`src/rtl/regfile_writeback_queue.sv`:
```
// Write-back queue for the 32-entry register set: merges ALU and load results,
// serialises them onto the single write port and exposes pending-write bypass/busy.
module regfile_writeback_queue #(
    parameter int DEPTH  = 4,
    parameter int DATA_W = 32,
    parameter int ADDR_W = 5
) (
    input  logic              clk,
    input  logic              rst,
    input  logic              alu_valid,
    output logic              alu_ready,
    input  logic [ADDR_W-1:0] alu_rd,
    input  logic [DATA_W-1:0] alu_data,
    input  logic              mem_valid,
    output logic              mem_ready,
    input  logic [ADDR_W-1:0] mem_rd,
    input  logic [DATA_W-1:0] mem_data,
    output logic              write,
    output logic [ADDR_W-1:0] wnum,
    output logic [DATA_W-1:0] wdata,
    input  logic [ADDR_W-1:0] q_rnum1,
    input  logic [ADDR_W-1:0] q_rnum2,
    output logic              hit1,
    output logic [DATA_W-1:0] hit_data1,
    output logic              hit2,
    output logic [DATA_W-1:0] hit_data2,
    output logic [31:0]       busy,
    output logic              empty
);

    localparam int PTR_W = $clog2(DEPTH);
    localparam int CNT_W = PTR_W + 1;

    logic [ADDR_W-1:0] ent_rd_q   [DEPTH];
    logic [DATA_W-1:0] ent_data_q [DEPTH];

    logic [PTR_W-1:0]  rd_ptr_q, rd_ptr_d;
    logic [PTR_W-1:0]  wr_ptr_q, wr_ptr_d;
    logic [CNT_W-1:0]  count_q, count_d;

    logic              write_q;
    logic [ADDR_W-1:0] wnum_q;
    logic [DATA_W-1:0] wdata_q;

    logic              mem_push;
    logic              alu_push;
    logic              pop;
    logic [PTR_W-1:0]  alu_slot;

    // Readiness looks only at the occupancy at cycle start; the load path wins the last slot.
    always_comb begin
        mem_ready = (count_q < CNT_W'(DEPTH));
        alu_ready = (count_q < CNT_W'(DEPTH - 1)) ||
                    ((count_q == CNT_W'(DEPTH - 1)) && !mem_valid);
    end

    // Results for r0 finish the handshake but are never stored.
    assign mem_push = mem_valid && mem_ready && (mem_rd != '0);
    assign alu_push = alu_valid && alu_ready && (alu_rd != '0);
    assign pop      = (count_q != '0);
    assign alu_slot = wr_ptr_q + PTR_W'(mem_push);

    always_comb begin
        count_d  = count_q + CNT_W'(mem_push) + CNT_W'(alu_push) - CNT_W'(pop);
        wr_ptr_d = wr_ptr_q + PTR_W'(mem_push) + PTR_W'(alu_push);
        rd_ptr_d = rd_ptr_q + PTR_W'(pop);
    end

    always_ff @(posedge clk) begin
        if (rst) begin
            count_q  <= '0;
            wr_ptr_q <= '0;
            rd_ptr_q <= '0;
        end else begin
            count_q  <= count_d;
            wr_ptr_q <= wr_ptr_d;
            rd_ptr_q <= rd_ptr_d;
        end
    end

    // Storage slots; the mem entry takes the first free slot, the alu entry the one after.
    generate
        for (genvar gi = 0; gi < DEPTH; gi++) begin : g_slot
            always_ff @(posedge clk) begin
                if (rst) begin
                    ent_rd_q[gi]   <= '0;
                    ent_data_q[gi] <= '0;
                end else if (mem_push && (wr_ptr_q == PTR_W'(gi))) begin
                    ent_rd_q[gi]   <= mem_rd;
                    ent_data_q[gi] <= mem_data;
                end else if (alu_push && (alu_slot == PTR_W'(gi))) begin
                    ent_rd_q[gi]   <= alu_rd;
                    ent_data_q[gi] <= alu_data;
                end
            end
        end
    endgenerate

    always_ff @(posedge clk) begin
        if (rst) begin
            write_q <= 1'b0;
            wnum_q  <= '0;
            wdata_q <= '0;
        end else begin
            write_q <= pop;
            if (pop) begin
                wnum_q  <= ent_rd_q[rd_ptr_q];
                wdata_q <= ent_data_q[rd_ptr_q];
            end
        end
    end

    assign write = write_q;
    assign wnum  = wnum_q;
    assign wdata = wdata_q;
    assign empty = (count_q == '0) && !write_q;

    // Entries re-ordered by age: index 0 is the oldest queued entry.
    logic              age_vld  [DEPTH];
    logic [PTR_W-1:0]  age_idx  [DEPTH];
    logic [ADDR_W-1:0] age_rd   [DEPTH];
    logic [DATA_W-1:0] age_data [DEPTH];

    generate
        for (genvar gi = 0; gi < DEPTH; gi++) begin : g_age
            assign age_idx[gi]  = rd_ptr_q + PTR_W'(gi);
            assign age_vld[gi]  = (CNT_W'(gi) < count_q);
            assign age_rd[gi]   = ent_rd_q[age_idx[gi]];
            assign age_data[gi] = ent_data_q[age_idx[gi]];
        end
    endgenerate

    logic [31:0] busy_vec;

    always_comb begin
        busy_vec = '0;
        if (write_q) begin
            busy_vec[wnum_q] = 1'b1;
        end
        for (int k = 0; k < DEPTH; k++) begin
            if (age_vld[k]) begin
                busy_vec[age_rd[k]] = 1'b1;
            end
        end
        busy_vec[0] = 1'b0;
    end

    assign busy = busy_vec;

    logic [ADDR_W-1:0] lk_rnum [2];
    logic              lk_hit  [2];
    logic [DATA_W-1:0] lk_data [2];

    assign lk_rnum[0] = q_rnum1;
    assign lk_rnum[1] = q_rnum2;

    // Scan oldest to youngest so the youngest match overrides earlier ones.
    generate
        for (genvar gi = 0; gi < 2; gi++) begin : g_lookup
            always_comb begin
                lk_hit[gi]  = 1'b0;
                lk_data[gi] = '0;
                if (write_q && (wnum_q == lk_rnum[gi])) begin
                    lk_hit[gi]  = 1'b1;
                    lk_data[gi] = wdata_q;
                end
                for (int k = 0; k < DEPTH; k++) begin
                    if (age_vld[k] && (age_rd[k] == lk_rnum[gi])) begin
                        lk_hit[gi]  = 1'b1;
                        lk_data[gi] = age_data[k];
                    end
                end
                if (lk_rnum[gi] == '0) begin
                    lk_hit[gi]  = 1'b0;
                    lk_data[gi] = '0;
                end
            end
        end
    endgenerate

    assign hit1      = lk_hit[0];
    assign hit_data1 = lk_data[0];
    assign hit2      = lk_hit[1];
    assign hit_data2 = lk_data[1];

endmodule

```
`config.mk`:
```
export PLATFORM = asap7
export DESIGN_NAME = regfile_writeback_queue
export DESIGN_NICKNAME = d
export VERILOG_FILES = /design/src/rtl/regfile_writeback_queue.sv
export SDC_FILE = /design/constraint.sdc
export NUM_CORES = 1
export LEC_CHECK = 0
export BUFFER_PORTS_ARGS = -buffer_cell BUFx2_ASAP7_75t_R
export CAP_MARGIN = 40
export CORE_UTILIZATION = 40
export CORNER = TC
export DETAILED_ROUTE_END_ITERATION = 6
export GPL_ROUTABILITY_DRIVEN = 0
export PLACE_DENSITY_LB_ADDON = 0.1
export SLEW_MARGIN = 5
export SYNTH_ARGS = -nofsm -noshare
export SYNTH_HDL_FRONTEND = slang
export SYNTH_SLANG_ARGS = --single-unit
```
`constraint.sdc`:
```
# times in ps, capacitances in fF
create_clock -name clk -period 438 [get_ports clk]
set_clock_uncertainty 20 [all_clocks]
set_input_delay 0 -clock clk [delete_from_list [all_inputs] [get_ports clk]]
set_output_delay 0 -clock clk [all_outputs]
set_load 5 [all_outputs]
```
==> results.sh, run 1 <==
export IMPL_path_clk_slew_ps=16
export IMPL_tritoncts="done"
export IMPL_place_ws_ps=-37.0
export IMPL_final_cells=3223
export IMPL_first_iter_violations=977
export IMPL_syn_num_nets=2390
export IMPL_viasPerCell=8.35
export IMPL_slew_viol_final=0
export IMPL_vias=26900
export IMPL_dieArea_um2=767
export IMPL_fin_ws_ps=-118
export IMPL_worstSetupEndpointType="primary output"
export IMPL_worstMarginPinSlew_ps=236
export IMPL_holdWs_ps=5.26
export IMPL_track_usage_pct=14.3
export IMPL_slew_headroom_pct=26.1
export IMPL_grt_ovfl_total=0
export IMPL_cts_buffers=17
export IMPL_rsz0062_at_grt="true"
export IMPL_io_pins=227
export IMPL_dp_cells=2734
export IMPL_status="complete, but fails checks"
export IMPL_grt_max_degree=116
export IMPL_synth_distinct_cells=50
export IMPL_grt_pass1_vias=22200
export IMPL_cts_max_level=4
export IMPL_postRouteAntennaNets=0
export IMPL_clock_sinks=193
export IMPL_dr_pass1_iters=6
export IMPL_hp_class="primary input to register"
export IMPL_cp_required_ps=418
export IMPL_finalCriticalPeriod_ps=556
export IMPL_diodes=0
export IMPL_layout_nets=3064
export IMPL_synth_warning_count=1
export IMPL_syn_to_final_growth_pct=28.6
export IMPL_p_leak_nw=358
export IMPL_startpoint_type="register"
export IMPL_path_max_fanout=115
export IMPL_fin_crit_sh_pct=127
export IMPL_setup_viol=97
export IMPL_die_height_um=27.7
export IMPL_synth_seq_cells=193
export IMPL_wirelength_um=9620
export IMPL_root_buffer="BUFx8"
export IMPL_violations="setup timing"
export IMPL_irDropWorstVdd_mv=5.33
export IMPL_critical_path_class="register to primary output"
export IMPL_grt_pass1_wl_um=13500
export IMPL_port_buffers=225
export IMPL_pwr_density_cell_nw_per_um2=15400
export IMPL_die_x_um=27.7
export IMPL_core_area_um2=651
export IMPL_cap_violations=0
export IMPL_seq_area_frac_synth_pct=21.3
export IMPL_syn_cell_area_um2=264
export IMPL_clock_path_buffers=2
export IMPL_avgSynthCellArea_um2=0.115
export IMPL_syn_inst=2300
export IMPL_wl_per_cell_um=2.99
export IMPL_crit_arrival_ps=536
export IMPL_start_util_pct=40.6
export IMPL_finalHoldViolCount=0
export IMPL_max_freq_ghz=1.80
export IMPL_drc_errors=0
export IMPL_layout_drive_gt1_share_pct=55.7
export IMPL_clkLatencyLatePin_ps=88
export IMPL_rows=94
export IMPL_hpwlAfterDp_um=6940
-- Yosys cell counts (all sizes together) --
master	instances	share of area (%)
OA31	1	0.083
OA21	216	8.3
AO222	77	5.1
OR3	86	2.8
OR4	6	0.23
BUF	215	6.4
AND5	3	0.20
AOI221	1	0.077
AOI211	8	0.53
NOR3	6	0.36
OR5	6	0.26
DFFHQN	193	21
AND2	135	4.5
AOI21	12	0.53
NOR2	73	2.5
AO22	62	3.1
OA211	179	7.9
AO211	21	1.9
OR2	17	0.56
NAND2	194	6.5
FA	2	0.15
MAJ	2	0.099
OA22	30	1.7
AO32	2	0.088
OA33	2	0.11
OAI21	9	0.40
XNOR2	24	1.5
AND3	121	4.1
AOI22	8	0.44
AO221	107	5.9
AO21	217	7.2
XOR2	5	0.30
INV	240	4.0
AND4	9	0.35
TIELO	1	0.017
OAI22	2	0.11
NAND3	8	0.54
-- layout by cell type, fill, tap and decap left out, types with 85 or more instances in the layout --
cell        n
BUFx2     572
INVx1     238
OA21x2    216
AO21x1    214
BUFx3     202
DFFHQNx1  191
NAND2x1   188
OA211x2   179
AND2x2    131
AO221x1   107
AND3x1     98
OR3x1      85
-- routing by layer --
| metal | vias up | wire [µm] | GRT usage, % |
|---|---|---|---|
| M7 | - | 0 | 0 |
| M6 | 0 | 0 | 0 |
| M2 | 14700 | 4080 | 39.0 |
| M3 | 2289 | 3950 | 23.9 |
| M1 | 9797 | - | - |
| M5 | 0 | 187 | 2.31 |
| M4 | 183 | 1400 | 5.36 |
-- state kept, by name, indices dropped and copies added, names as in the netlist --
| register | flops |
|---|---|
| write | 1 |
| ent_data_q | 128 |
| wr_ptr_q | 2 |
| count_q | 3 |
| wnum | 5 |
| rd_ptr_q | 2 |
| ent_rd_q | 20 |
| wdata | 32 |
-- power by group --
group          switching [mW]  internal, mW  leakage (nW)
Sequential              0.160         0.864          43.4
Clock                   0.261         0.287          10.7
Combinational            1.92          1.73           303
-- final timing paths --
| check | start | endpoint | slack [ps] | cells past startpoint |
|---|---|---|---|---|
| worst max-delay path | rd_ptr_q[0] | hit_data1[5] | -118 | 10 |
| worst min-delay path | alu_valid | wr_ptr_q[0] | 5 | 6 |
| worst max register to register | count_q[2] | ent_data_q[1][6] | 18 | 9 |
| worst min register to register | ent_data_q[1][3] | ent_data_q[1][3] | 54 | 2 |
-- metrics by stage --
step                      TNS (ps)  cell area (µm²)  total power, mW  utilization, %
after floorplan                  0              264             3.63               -
after global placement       -1487              290             4.34            44.5
after detailed placement     -1590              290             4.37            44.5
after CTS                    -9230              330             5.02            50.8
after global routing         -9704              340             5.36            52.2
final                        -8489              340             5.22            52.2
-- cell type report --
cell class	instances	area [µm²]
multi-input cells	1651	182
inverters	240	10.6
clock inverters	13	3.38
clock buffers	19	5.45
fillers	3609	311
tie cells	1	0.0437
repair buffers	870	74.8
well taps	236	6.88
flip-flops and latches	193	56.3
-- cells by family after synthesis --
logic type,count (synthesis),share of synthesized area (%)
compound gates,954,43.4
simple gates,664,22.9
buf+inv,455,10.4
flops,193,21.3
xor+xnor,29,1.77
fa+ha+maj,4,0.254
other cells,1,0.0166
-- worst max-delay path, cell delays in order (launching register included) --
cell and delay [ps]:
DFFHQNx3 73, BUFx6f 26, BUFx3 22, BUFx12f 24, OA21x2 66, AND2x2 23
AO21x1 29, AO221x1 30, OA211x2 35, OA21x2 26, BUFx6f 20
-- repair_timing --
item | 4_1_cts | 5_1_grt
pin swaps | 2 | 37
setup buffers | 0 | 21
gates cloned | 0 | 9
hold buffers | 428 | 2
setup endpoints to repair | 97 | 102
gates resized for setup | 27 | 217
endpoints found under the hold margin | 152 | 3
(Power assumes the default switching activity.)
==> run 2, diff against run 1 <==
==> constraint.sdc (replaced) <==
# times in ps, capacitances in fF
create_clock -name clk -period 470 [get_ports clk]
set_clock_uncertainty 20 [all_clocks]
set_input_delay 0 -clock clk [delete_from_list [all_inputs] [get_ports clk]]
set_output_delay 0 -clock clk [all_outputs]
set_load 5 [all_outputs]
==> results.sh, run 2 (synthesis results as in run 1) <==
export IMPL_status="complete, but fails checks"
export IMPL_violations="setup timing"
export IMPL_dr_pass1_iters=4
export IMPL_wl_m3_um=4010
export IMPL_fin_tns_setup_ps=-6627
export IMPL_hpwlAfterDp_um=6900
export IMPL_critical_path_class="register to primary output"
export IMPL_layout_common_cells="BUFx2 (618), INVx1 (238), OA21x2 (216)"
export IMPL_syn_to_final_growth_pct=30.8
export IMPL_fin_ws_ps=-94.0
export IMPL_fin_crit_sh_pct=120
export IMPL_final_common_cell="BUFx2"
export IMPL_layout_nets=3108
export IMPL_setup_viol=97
export IMPL_path_clk_slew_ps=17
export IMPL_place_ws_ps=-9.76
export IMPL_rsz0062_at_grt="true"
export IMPL_cts_buffers=17
export IMPL_start_util_pct=40.6
export IMPL_crit_arrival_ps=544
export IMPL_nFillCells=3602
export IMPL_wirelength_um=9730
export IMPL_die_height_um=27.7
export IMPL_worstMarginPinSlew_ps=213
export IMPL_wl_per_cell_um=2.98
export IMPL_max_freq_ghz=1.77
export IMPL_drc_errors=0
export IMPL_min_path_cells=6
export IMPL_clkLatencyLatePin_ps=89
export IMPL_largest_register="ent_data_q"
export IMPL_finalCriticalPeriod_ps=564
export IMPL_grt_ovfl_total=0
export IMPL_cp_required_ps=450
export IMPL_slew_viol_final=0
export IMPL_io_pins=227
export IMPL_dp_cells=2697
export IMPL_irDropWorstVdd_mv=4.36
export IMPL_holdWs_ps=5.22
export IMPL_viasPerCell=8.33
export IMPL_root_buffer="BUFx8"
export IMPL_diodes=0
export IMPL_largest_reg_flops=128
export IMPL_hp_class="primary input to register"
export IMPL_cap_violations=0
export IMPL_grt_pass1_vias=22700
export IMPL_postRouteAntennaNets=0
export IMPL_cts_max_level=4
export IMPL_finalHoldViolCount=0
export IMPL_dieArea_um2=767
export IMPL_p_leak_nw=370
export IMPL_port_buffers=225
export IMPL_die_x_um=27.7
export IMPL_clock_path_buffers=2
export IMPL_final_cells=3267
export IMPL_layout_drive_gt1_share_pct=56.2
export IMPL_first_iter_violations=930
export IMPL_clock_sinks=193
export IMPL_path_max_fanout=100
export IMPL_pwr_density_cell_nw_per_um2=14300
export IMPL_slew_headroom_pct=33.3
export IMPL_grt_max_degree=153
export IMPL_grt_pass1_wl_um=13700
export IMPL_core_area_um2=651
export IMPL_track_usage_pct=14.5
export IMPL_startpoint_type="register"
export IMPL_m2_length_um=4050
export IMPL_vias=27200
export IMPL_route_m4_wl_um=1470
export IMPL_reg2reg_depth=9
export IMPL_rows=94
export IMPL_tritoncts="done"
export IMPL_worstSetupEndpointType="primary output"
run 2: cell types whose count changed in the layout (fill, tap and decap cells not counted), moves of 4 or more:
cell	previous run	this run
BUFx2	572	618
BUFx3	202	182
BUFx6f	77	90
AO22x1	55	60
AO22x2	7	2
BUFx12f	11	7
CKINVDCx5p33	5	1
run 2: metrics by stage:
stage,instance area (µm²),power (mW),util [%]
final,346,4.95,53.1
after global routing,346,5.08,53.1
after CTS,342,4.82,52.5
after detailed placement,287,4.02,44.1
after global placement,287,4.00,44.1
after floorplan,264,3.39,-
run 2: path summary, 6_finish.rpt:
kind / startpoint / endpoint / slack [ps]
setup / recovery: rd_ptr_q[1] / hit_data1[3] / -94
hold / removal: mem_data[26] / ent_data_q[0][26] / 5
setup reg to reg: count_q[2] / ent_data_q[1][2] / 13
hold reg to reg: ent_data_q[1][16] / ent_data_q[1][16] / 54
run 2: per-layer routing:
metal / global-route usage (%) / share of wire, % / up-vias
M1: - / - / 9888
M2: 38.5 / 42 / 14800
M3: 24.6 / 41 / 2365
M4: 5.96 / 15 / 187
M5: 2.56 / 2.1 / 0
M6: 0 / 0 / 0
M7: 0 / 0 / -
run 2: power by group:
part	switching, mW	internal (mW)
clock network	0.277	0.279
registers	0.157	0.804
logic	1.79	1.64
run 2: area by class of cell:
class | count | area (µm²) | area share, %
clock buffers | 17 | 5.31 | 1.54
tie cells | 1 | 0.0437 | 0.0127
clock inverters | 15 | 4.86 | 1.40
repair buffers | 913 | 79.5 | 23.0
well taps | 236 | 6.88 | 1.99
multi-input cells | 1651 | 182 | 52.7
flip-flops and latches | 193 | 56.3 | 16.3
repair inverters | 1 | 0.0875 | 0.0253
inverters | 240 | 10.7 | 3.09
run 2: what timing repair did:
item,CTS,global route
resized for setup,217,45
setup buffers,26,12
pin swaps,27,29
gates cloned,11,5
setup endpoints to repair,97,97
endpoints found under the hold margin,153,2
hold buffers,482,3
run 2: worst max-delay path: stages, from the launching register on:
cell      delay, ps
DFFHQNx3         80
INVx6            15
BUFx3            24
BUFx10           28
OA211x2          92
AO21x1           35
AO221x1          35
OA211x2          35
OA21x2           25
BUFx6f           20
==> run 3, diff against run 2 <==
--- a/config.mk
+++ b/config.mk
@@ -12,6 +12,7 @@
 export DETAILED_ROUTE_END_ITERATION = 6
 export GPL_ROUTABILITY_DRIVEN = 0
 export PLACE_DENSITY_LB_ADDON = 0.1
+export RECOVER_POWER = 50
 export SLEW_MARGIN = 5
 export SYNTH_ARGS = -nofsm -noshare
 export SYNTH_HDL_FRONTEND = slang
==> results.sh, run 3 (synthesis results as in run 1) <==
export IMPL_status="complete, but fails checks"
export IMPL_violations="setup timing"
export IMPL_dieArea_um2=767
export IMPL_startpoint_type="register"
export IMPL_postRouteAntennaNets=0
export IMPL_tritoncts="done"
export IMPL_cp_required_ps=450
export IMPL_r2r_slack_ps=-6
export IMPL_grt_max_degree=153
export IMPL_port_buffers=225
export IMPL_path_max_fanout=100
export IMPL_crit_arrival_ps=551
export IMPL_cp_top_family="compound AO/OA/AOI/OAI gates"
export IMPL_hold_path_end="ent_data_q[0][26]"
export IMPL_core_area_um2=651
export IMPL_start_util_pct=40.6
export IMPL_diodes=0
export IMPL_dr_pass1_iters=6
export IMPL_rows=94
export IMPL_die_height_um=27.7
export IMPL_slew_viol_final=0
export IMPL_rr_endpoint="ent_data_q[1][24]"
export IMPL_grt_ovfl_total=0
export IMPL_grt_pass1_vias=22700
export IMPL_max_freq_ghz=1.75
export IMPL_viasPerCell=8.33
export IMPL_final_common_cell="BUFx2"
export IMPL_vias=27200
export IMPL_layout_drive_gt1_share_pct=56.2
export IMPL_slew_headroom_pct=29.4
export IMPL_worstMarginPinSlew_ps=226
export IMPL_holdWs_ps=4.92
export IMPL_first_iter_violations=847
export IMPL_finalHoldViolCount=0
export IMPL_cap_violations=0
export IMPL_track_usage_pct=14.5
export IMPL_io_pins=227
export IMPL_largest_reg_flops=128
export IMPL_final_cells=3267
export IMPL_root_buffer="BUFx8"
export IMPL_wl_per_cell_um=2.98
export IMPL_rr_startpoint="count_q[2]"
export IMPL_path_clk_slew_ps=17
export IMPL_pwr_density_cell_nw_per_um2=14300
export IMPL_reg2reg_depth=9
export IMPL_syn_to_final_growth_pct=30.8
export IMPL_clkLatencyLatePin_ps=89
export IMPL_cp_num_buf_inv=4
export IMPL_worstPathCellList="INVx6 -> BUFx3 -> BUFx10 -> OA211x2 -> AO21x1 -> AO221x1 -> OA211x2 -> OA21x2 -> BUFx6f"
export IMPL_holdCritStartpoint="mem_data[26]"
export IMPL_fin_crit_sh_pct=121
export IMPL_finalCriticalPeriod_ps=571
export IMPL_wirelength_um=9730
export IMPL_worstSetupEndpointType="primary output"
export IMPL_die_x_um=27.7
export IMPL_layout_common_cells="BUFx2 (621), INVx1 (238), OA21x2 (216)"
export IMPL_critical_path_class="register to primary output"
export IMPL_fin_ws_ps=-101
export IMPL_clock_path_buffers=2
export IMPL_layout_nets=3108
export IMPL_setup_viol=115
export IMPL_grt_pass1_wl_um=13700
export IMPL_cp_common_cell="OA211x2"
export IMPL_cts_max_level=4
export IMPL_hpwlAfterDp_um=6900
export IMPL_cp_slowest_stage_delay_ps=95
export IMPL_rsz0062_at_grt="true"
export IMPL_dp_cells=2697
export IMPL_hp_class="primary input to register"
export IMPL_min_path_cells=6
export IMPL_clock_sinks=193
export IMPL_cts_buffers=17
export IMPL_cpMaxStageDelayCell="OA211x2"
export IMPL_p_leak_nw=369
export IMPL_largest_register="ent_data_q"
export IMPL_drc_errors=0
export IMPL_irDropWorstVdd_mv=4.37
run 3: cell types whose count changed in the layout (fill, tap and decap cells not counted):
cell,delta
BUFx6f,-1
BUFx2,+3
BUFx3,-2
run 3: layer usage:
metal / share of wire [%] / routed length [µm] / vias up / global-route usage (%)
M1: - / - / 9888 / -
M2: 42 / 4050 / 14800 / 38.5
M3: 41 / 4000 / 2367 / 24.6
M4: 15 / 1470 / 191 / 5.96
M5: 2.1 / 204 / 2 / 2.56
M6: 0.021 / 2 / 0 / 0
M7: 0 / 0 / - / 0
run 3: how the worst max path moves through the flow:
stage / cells after the start / from / to
after floorplan: 12 / count_q[2] / ent_data_q[2][0]
after global placement: 12 / rd_ptr_q[0] / hit_data2[30]
after detailed placement: 12 / rd_ptr_q[0] / hit_data2[30]
after CTS: 12 / rd_ptr_q[0] / hit_data1[29]
after global routing: 13 / rd_ptr_q[0] / hit_data1[29]
final: 9 / rd_ptr_q[1] / hit_data1[3]
run 3: repair_timing:
item	CTS	global route
hold buffers	482	3
pin swaps	27	29
endpoints found under the hold margin	153	2
gates cloned	11	5
gates resized for setup	217	45
setup buffers	26	12
setup endpoints to repair	97	97
run 3: through the flow:
stage               setup WS (ps)  TNS (ps)  power [mW]  utilization, %  area (µm²)
floorplan                    47.9         0        3.39               -         264
global placement            -8.89     -65.1        4.00            44.1         287
detailed placement          -9.76      -131        4.02            44.1         287
CTS                         -84.4     -5747        4.82            52.5         342
global route                 -103     -8396        5.07            53.1         346
finish                       -101     -6741        4.95            53.1         346
run 3: power breakdown:
group / internal [mW] / switching [mW] / total (mW)
Sequential: 0.804 / 0.156 / 0.961
Clock: 0.279 / 0.276 / 0.555
Combinational: 1.64 / 1.79 / 3.43
run 3: final cells by class:
class                      instances  area [µm²]
inverter                         240        10.7
timing repair buffer             913        79.4
timing repair inverter             1      0.0875
tie                                1      0.0437
fill                            3603         305
multi-input combinational       1651         182
clock buffer                      17        5.31
sequential                       193        56.3
clock inverter                    15        4.86
tap                              236        6.88
run 3: worst min-delay path: stages:
cell and delay, ps:
BUFx2 15, BUFx2 17, BUFx2 17, BUFx2 18, BUFx2 23, AO222x2 30
